==> src/rtl/stack_pkg.sv <==
// Shared types and default sizing for the StackArch stack RAM arbiter.
package stack_pkg;

    localparam int DEF_DATA_WIDTH = 16;
    localparam int DEF_RTN_WIDTH  = 11;
    localparam int DEF_DS_DEPTH   = 32;
    localparam int DEF_RS_DEPTH   = 16;

    typedef enum logic [2:0] {
        ST_IDLE = 3'd0,
        ST_WR   = 3'd1,
        ST_RD   = 3'd2,
        ST_WAIT = 3'd3,
        ST_RESP = 3'd4
    } state_t;

    typedef enum logic [1:0] {
        OP_PUSH = 2'd0,
        OP_POP  = 2'd1,
        OP_BAD  = 2'd2
    } op_t;

    typedef enum logic {
        REQ_DS = 1'b0,
        REQ_RS = 1'b1
    } req_t;

endpackage

==> src/rtl/stack_ptr.sv <==
// Stack pointer for one region: next-free-slot counter with full/empty status.
module stack_ptr
    import stack_pkg::*;
#(
    parameter int DEPTH = DEF_DS_DEPTH
) (
    input  logic                       clk,
    input  logic                       rst,
    input  logic                       inc,
    input  logic                       dec,
    output logic [$clog2(DEPTH+1)-1:0] count,
    output logic                       full,
    output logic                       empty
);

    localparam int CW = $clog2(DEPTH + 1);

    logic [CW-1:0] ptr_q;
    logic [CW-1:0] ptr_d;

    assign full  = (ptr_q == CW'(DEPTH));
    assign empty = (ptr_q == '0);
    assign count = ptr_q;

    // Guards keep the pointer in range even if a caller misbehaves.
    always_comb begin
        ptr_d = ptr_q;
        if (inc && !full) begin
            ptr_d = ptr_q + CW'(1);
        end else if (dec && !empty) begin
            ptr_d = ptr_q - CW'(1);
        end
    end

    always_ff @(posedge clk or posedge rst) begin
        if (rst) begin
            ptr_q <= '0;
        end else begin
            ptr_q <= ptr_d;
        end
    end

endmodule

==> src/rtl/stack_arbiter.sv <==
// Shares one single-port stack RAM between the data and routine stacks with round-robin req/ack arbitration.
// Optional sticky overflow/underflow trap flags are enabled by defining STACK_TRAP_EN.
module stack_arbiter
    import stack_pkg::*;
#(
    parameter int DATA_WIDTH = DEF_DATA_WIDTH,
    parameter int RTN_WIDTH  = DEF_RTN_WIDTH,
    parameter int DS_DEPTH   = DEF_DS_DEPTH,
    parameter int RS_DEPTH   = DEF_RS_DEPTH,
    parameter int ADDR_WIDTH = $clog2(DS_DEPTH + RS_DEPTH)
) (
    input  logic                          clk,
    input  logic                          rst,
    input  logic                          ds_push,
    input  logic                          ds_pop,
    input  logic [DATA_WIDTH-1:0]         ds_din,
    output logic [DATA_WIDTH-1:0]         ds_dout,
    output logic                          ds_ack,
    output logic                          ds_err,
    input  logic                          rs_push,
    input  logic                          rs_pop,
    input  logic [RTN_WIDTH-1:0]          rs_din,
    output logic [RTN_WIDTH-1:0]          rs_dout,
    output logic                          rs_ack,
    output logic                          rs_err,
    output logic [$clog2(DS_DEPTH+1)-1:0] ds_count,
    output logic [$clog2(RS_DEPTH+1)-1:0] rs_count,
    output logic                          ds_full,
    output logic                          ds_empty,
    output logic                          rs_full,
    output logic                          rs_empty,
`ifdef STACK_TRAP_EN
    input  logic                          trap_clr,
    output logic                          ovf_trap,
    output logic                          unf_trap,
`endif
    output logic [ADDR_WIDTH-1:0]         mem_addr,
    output logic                          mem_we,
    output logic [DATA_WIDTH-1:0]         mem_wdata,
    input  logic [DATA_WIDTH-1:0]         mem_rdata
);

    localparam logic [ADDR_WIDTH-1:0] RS_BASE = ADDR_WIDTH'(DS_DEPTH);

    state_t                state_q, state_d;
    req_t                  gnt_q, gnt_d;
    req_t                  last_q, last_d;
    logic                  err_q, err_d;
    logic [DATA_WIDTH-1:0] din_q, din_d;
    logic [DATA_WIDTH-1:0] ds_dout_q, ds_dout_d;
    logic [RTN_WIDTH-1:0]  rs_dout_q, rs_dout_d;

    logic ds_req, rs_req;
    req_t sel_gnt;
    logic sel_push, sel_pop, sel_full, sel_empty, sel_reject;
    op_t  sel_op;
    logic ds_inc, ds_dec, rs_inc, rs_dec;

    stack_ptr #(.DEPTH(DS_DEPTH)) u_ds_ptr (
        .clk   (clk),
        .rst   (rst),
        .inc   (ds_inc),
        .dec   (ds_dec),
        .count (ds_count),
        .full  (ds_full),
        .empty (ds_empty)
    );

    stack_ptr #(.DEPTH(RS_DEPTH)) u_rs_ptr (
        .clk   (clk),
        .rst   (rst),
        .inc   (rs_inc),
        .dec   (rs_dec),
        .count (rs_count),
        .full  (rs_full),
        .empty (rs_empty)
    );

    assign ds_req = ds_push | ds_pop;
    assign rs_req = rs_push | rs_pop;

    // Round-robin on ties: whoever was not granted last wins.
    always_comb begin
        if (ds_req && rs_req) begin
            if (last_q == REQ_RS) sel_gnt = REQ_DS;
            else                  sel_gnt = REQ_RS;
        end else if (rs_req) begin
            sel_gnt = REQ_RS;
        end else begin
            sel_gnt = REQ_DS;
        end

        if (sel_gnt == REQ_DS) begin
            sel_push  = ds_push;
            sel_pop   = ds_pop;
            sel_full  = ds_full;
            sel_empty = ds_empty;
        end else begin
            sel_push  = rs_push;
            sel_pop   = rs_pop;
            sel_full  = rs_full;
            sel_empty = rs_empty;
        end

        if (sel_push && sel_pop) sel_op = OP_BAD;
        else if (sel_push)       sel_op = OP_PUSH;
        else                     sel_op = OP_POP;

        sel_reject = (sel_op == OP_BAD)
                   || ((sel_op == OP_PUSH) && sel_full)
                   || ((sel_op == OP_POP) && sel_empty);
    end

    always_comb begin
        state_d   = state_q;
        gnt_d     = gnt_q;
        last_d    = last_q;
        err_d     = err_q;
        din_d     = din_q;
        ds_dout_d = ds_dout_q;
        rs_dout_d = rs_dout_q;
        case (state_q)
            ST_IDLE: begin
                if (ds_req || rs_req) begin
                    gnt_d  = sel_gnt;
                    last_d = sel_gnt;
                    err_d  = sel_reject;
                    din_d  = (sel_gnt == REQ_DS) ? ds_din : DATA_WIDTH'(rs_din);
                    if (sel_reject)            state_d = ST_RESP;
                    else if (sel_op == OP_PUSH) state_d = ST_WR;
                    else                        state_d = ST_RD;
                end
            end
            ST_WR:   state_d = ST_IDLE;
            ST_RD:   state_d = ST_WAIT;
            ST_WAIT: begin
                if (gnt_q == REQ_DS) ds_dout_d = mem_rdata;
                else                 rs_dout_d = mem_rdata[RTN_WIDTH-1:0];
                state_d = ST_RESP;
            end
            ST_RESP: state_d = ST_IDLE;
            default: state_d = ST_IDLE;
        endcase
    end

    always_ff @(posedge clk or posedge rst) begin
        if (rst) begin
            state_q   <= ST_IDLE;
            gnt_q     <= REQ_DS;
            last_q    <= REQ_RS;
            err_q     <= 1'b0;
            din_q     <= '0;
            ds_dout_q <= '0;
            rs_dout_q <= '0;
        end else begin
            state_q   <= state_d;
            gnt_q     <= gnt_d;
            last_q    <= last_d;
            err_q     <= err_d;
            din_q     <= din_d;
            ds_dout_q <= ds_dout_d;
            rs_dout_q <= rs_dout_d;
        end
    end

    assign ds_inc = (state_q == ST_WR) && (gnt_q == REQ_DS);
    assign rs_inc = (state_q == ST_WR) && (gnt_q == REQ_RS);
    assign ds_dec = (state_q == ST_RD) && (gnt_q == REQ_DS);
    assign rs_dec = (state_q == ST_RD) && (gnt_q == REQ_RS);

    // Outputs decode straight from state so an async reset drops mem_we at once.
    always_comb begin
        mem_we   = 1'b0;
        mem_addr = '0;
        case (state_q)
            ST_WR: begin
                mem_we = 1'b1;
                if (gnt_q == REQ_DS) mem_addr = ADDR_WIDTH'(ds_count);
                else                 mem_addr = RS_BASE + ADDR_WIDTH'(rs_count);
            end
            ST_RD: begin
                if (gnt_q == REQ_DS) mem_addr = ADDR_WIDTH'(ds_count) - ADDR_WIDTH'(1);
                else                 mem_addr = RS_BASE + ADDR_WIDTH'(rs_count) - ADDR_WIDTH'(1);
            end
            default: ;
        endcase
    end

    assign mem_wdata = din_q;
    assign ds_dout   = ds_dout_q;
    assign rs_dout   = rs_dout_q;
    assign ds_ack    = ((state_q == ST_WR) || (state_q == ST_RESP)) && (gnt_q == REQ_DS);
    assign rs_ack    = ((state_q == ST_WR) || (state_q == ST_RESP)) && (gnt_q == REQ_RS);
    assign ds_err    = (state_q == ST_RESP) && (gnt_q == REQ_DS) && err_q;
    assign rs_err    = (state_q == ST_RESP) && (gnt_q == REQ_RS) && err_q;

`ifdef STACK_TRAP_EN
    logic ovf_q, unf_q;
    logic ovf_set, unf_set;

    assign ovf_set = (state_q == ST_IDLE) && (ds_req || rs_req) && (sel_op == OP_PUSH) && sel_full;
    assign unf_set = (state_q == ST_IDLE) && (ds_req || rs_req) && (sel_op == OP_POP) && sel_empty;

    always_ff @(posedge clk or posedge rst) begin
        if (rst) begin
            ovf_q <= 1'b0;
            unf_q <= 1'b0;
        end else if (trap_clr) begin
            ovf_q <= 1'b0;
            unf_q <= 1'b0;
        end else begin
            ovf_q <= ovf_q | ovf_set;
            unf_q <= unf_q | unf_set;
        end
    end

    assign ovf_trap = ovf_q;
    assign unf_trap = unf_q;
`endif

endmodule
==> config.mk <==
export PLATFORM = asap7
export DESIGN_NAME = stack_arbiter
export DESIGN_NICKNAME = d
export VERILOG_FILES = /design/src/rtl/stack_pkg.sv /design/src/rtl/stack_ptr.sv /design/src/rtl/stack_arbiter.sv
export SDC_FILE = /design/constraint.sdc
export NUM_CORES = 1
export LEC_CHECK = 0
export BUFFER_PORTS_ARGS = -buffer_cell BUFx4_ASAP7_75t_R
export CAP_MARGIN = 40
export CORE_MARGIN = 1.2
export CORE_UTILIZATION = 54
export CORNER = BC
export CTS_CLUSTER_SIZE = 25
export DETAILED_ROUTE_END_ITERATION = 7
export GPL_TIMING_DRIVEN = 0
export PLACE_DENSITY = 0.82
export SETUP_SLACK_MARGIN = 40.0
export SYNTH_ARGS = -nofsm -noshare
export SYNTH_HDL_FRONTEND = slang
export SYNTH_HIERARCHICAL = 1
export SYNTH_MINIMUM_KEEP_SIZE = 0
export SYNTH_SLANG_ARGS = --single-unit
==> constraint.sdc <==
# times in ps, capacitances in fF
create_clock -name clk -period 270 [get_ports clk]
set_clock_uncertainty 15 [all_clocks]
set_input_delay 0 -clock clk [delete_from_list [all_inputs] [get_ports clk]]
set_output_delay 0 -clock clk [all_outputs]
set_load 1 [all_outputs]
==> impl_metrics.tcl <==
set metrics [dict create \
    status "completed" \
    stdcell_area_um2 90.10 \
    antenna-diode-count 0 \
    maxCapViolations 0 \
    synth.cell_area_um2 54.84 \
    synth-async-reset-ratio_pct 100.0 \
    r2r_cells 11 \
    num_io_pins 118 \
    synth_xor_area_share_pct 3.350 \
    grt_pass1_vias 5182 \
    area_growth_pct 64.32 \
    dp_hpwl_um 945.2 \
    synth_common_cells "85 x INVx1, 60 x DFFASRHQNx1, 44 x NAND2x1" \
    p_leak_nw 52.42 \
    grt_usage_pct 12.89 \
    synthTopCellsByArea "DFFASRHQNx1 41%, NAND2x1 7.0%, INVx1 6.8%" \
    hold_class "in2reg" \
    die_w_um 12.48 \
    syn_area_per_cell_um2 0.1344 \
    io_buffers 117 \
    fin_nets 852 \
    ant_nets 0 \
    slew_violations 0 \
    cp_num_buf_inv 2 \
    hold_path.startpoint "mem_rdata[12]" \
    overflow 0 \
    die_h_um 12.48 \
    dieArea_um2 155.7 \
    cp.depth 7 \
    layout_worst_path_cycle_share_pct 96.22 \
    layout-drive-gt1-share_pct 59.78 \
    maxSlewHeadroom_pct 63.91 \
    clockBufferDepth 2 \
    reg2reg_from "gnt_q" \
    rr_endpoint "u_ds_ptr/count[4]" \
    critPathCapture "mem_addr[5]" \
    cpMaxStageDelayCell "DFFASRHQNx1" \
    worst_slew_pin_slew_ps 115.5 \
    synth_seq_cells 60 \
    cpLargestDelayFamily "simple AND/OR/NAND/NOR gates" \
    netlist.area_leader.share_pct 41.48 \
    synth_cells 408 \
    start_util_pct 56.47 \
    synth_top_area_cell "DFFASRHQNx1" \
    wl_per_cell_um 2.344 \
    clockRootBuffer "BUFx2" \
    yosys_warnings 34 \
    worstPathArrival_ps 245 \
    synth_fa_ha_area_share_pct 0 \
    fmax_mhz 3849 \
    period_minus_slack_ps 259.8 \
    place.gp.congestion 0.5414 \
    first_pass_iters 6 \
    clock_latency_ps 47 \
    place_area_um2 71.94 \
    yosysUniqueCellTypes 46 \
    drc 0 \
    crit_start "gnt_q" \
    drt_iter0_drc 145 \
    setup_viol_count_final 0 \
    htreeDepth 3 \
    yosysSeqAreaShare_pct 41.48 \
    cts.sinks 60 \
    crit_type "reg2out" \
    synth-simple-area-share_pct 20.61 \
    grt_max_degree 20 \
    rrSetupSlack_ps 19 \
    grt_pass1_wl_mm 2.555 \
    powerDensity_mw_per_mm2 33550 \
    required_ps 255 \
    fillers 257 \
    vias 6134 \
    hold_viol 0 \
    synth_compound_area_share_pct 22.23 \
    clk_pin_slew_ps 26 \
    viasPerCell 6.970 \
    crit_path_frequent_cell "OR4x1" \
    crit_chain "BUFx6f > AND2x4 > AO21x2 > OR4x1 > OR4x1 > OAI21x1 > BUFx4f" \
    peakVddDrop_v 0.01328 \
    rsz0062_at_grt "yes" \
    start_kind "register" \
    synth-main-ff-cell "DFFASRHQNx1" \
    core_area_um2 97.10 \
    rows 36 \
    cts_tree "built" \
    end_kind "output port" \
    cts_buffers 9 \
    synth.most_common_cell "INVx1" \
    critPathMaxFanout 4 \
    synth_comb_area_leader "compound AO/OA/AOI/OAI gates" \
    slowest_delay_ps 59 \
    tns_ps 0 \
    drt-total-wl_mm 2.063 \
]
==> worst register-to-register path: stages (launching register included) <==
cell         delay (ps)
DFFASRHQNx1          59
BUFx6f               23
BUFx3                13
BUFx6f               13
BUFx4f               14
AND2x4               14
BUFx6f               14
BUFx6f               14
AND2x2               13
OA211x2              22
AOI211x1             10
AO21x2               13
==> logic make-up (layout without fill, tap and decap cells) <==
| family | after synthesis | count (layout) |
|---|---|---|
| buffers and inverters | 111 | 454 |
| other | 3 | 60 |
| AND/OR/NAND/NOR | 117 | 117 |
| AO/OA/AOI/OAI | 106 | 106 |
| XOR/XNOR | 11 | 11 |
| flip-flops | 60 | 60 |
==> metal layers <==
layer / up-vias / routed length, um / track usage (%)
M7: - / 0 / 0
M6: 0 / 1 / 0
M5: 2 / 97 / 3.279
M4: 131 / 338 / 5.396
M3: 804 / 1068 / 28.64
M2: 3150 / 556 / 25.21
M1: 2047 / - / -
==> through the flow <==
step | setup slack (ps) | hold WS [ps] | utilization (%) | total power [mW] | cells
after global placement | 33.98 | 1.262 | 73.60 | 2.279 | 654
after CTS | 21.90 | -30.38 | 88.57 | 2.819 | 835
after global routing | 5.798 | 3.565 | 92.79 | 3.088 | 880
after detailed placement | 31.88 | 1.268 | 74.08 | 2.299 | 656
final | 10.21 | 4.147 | 92.79 | 3.023 | 880
after floorplan | 40.44 | -17.38 | - | 1.829 | 465
==> sequential cells by signal, summed over array words and instances (netlist names) <==
signal and cells:
mem_wdata 16, err_q 1, last_q 1, u_rs_ptr/count 5, u_ds_ptr/count 6, ds_dout 16
gnt_q 1, rs_dout 11, state_q 3
==> where the power goes <==
group	leakage (nW)	internal (mW)	switching, mW
Clock	0.930	0.0903	0.138
Sequential	7.06	0.586	0.152
Combinational	44.4	1.19	0.862
==> layout by cell type, fill, tap and decap left out, types with 2 or more instances in the layout <==
cell type    synthesis  layout
AO221x1              3       3
OA22x2               2       2
AO33x2               2       2
INVx3                0       2
OR4x2                3       3
AND3x1              13      13
TIEHIx1              3      60
DFFASRHQNx1         60      60
XNOR2x2              5       5
BUFx6f              10      19
AND2x2              17      15
BUFx4                0     112
BUFx4f               1       5
OAI22x1              2       2
BUFx2                6     192
OR3x1                8       8
INVx2                2       9
AND5x1               3       3
AO21x2               3       6
NAND2x1             44      40
BUFx3                6      32
AOI21x1             16      16
NAND3x1              3       3
AO22x2               2       5
INVx1               85      76
AND2x4               4       6
NAND2x2              0       4
OA21x2              30      30
AO31x2               2       2
OR4x1                4       4
NOR2x1               8       7
INVx4                0       2
OA211x2             14      14
OR2x2                4       4
AND4x2               2       2
BUFx12f              1       2
AO21x1              20      17
XNOR2x1              5       5
==> area by class of cell <==
| cell class | instances | area [um^2] | share of cell area (%) |
|---|---|---|---|
| repair buffers | 327 | 28.42 | 31.54 |
| multi-input cells | 234 | 25.82 | 28.66 |
| flip-flops and latches | 60 | 22.74 | 25.24 |
| inverters | 87 | 4.024 | 4.466 |
| plain buffers | 24 | 3.018 | 3.350 |
| tie cells | 60 | 2.624 | 2.913 |
| well taps | 72 | 2.100 | 2.330 |
| clock buffers | 13 | 1.108 | 1.230 |
| clock inverters | 3 | 0.2479 | 0.2751 |
==> worst min-delay path by stage <==
stage                        endpoint  slack, ps  depth (start not counted)
global placement    u_ds_ptr/count[1]          1                          2
CTS                      mem_wdata[4]        -30                          4
global route             mem_wdata[6]          4                          7
floorplan           u_ds_ptr/count[0]        -17                          1
detailed placement  u_ds_ptr/count[1]          1                          2
finish                    ds_dout[12]          4                          6
==> timing repair <==
item | CTS | global route
setup endpoints to repair | 13 | 14
hold buffers | 140 | 36
resized for setup | 24 | 19
hold endpoints to repair | 73 | 24
pin swaps | 5 | 7
setup buffers | 23 | 8
cloned | 0 | 1
Note: power is estimated with default switching activity, not from simulation.
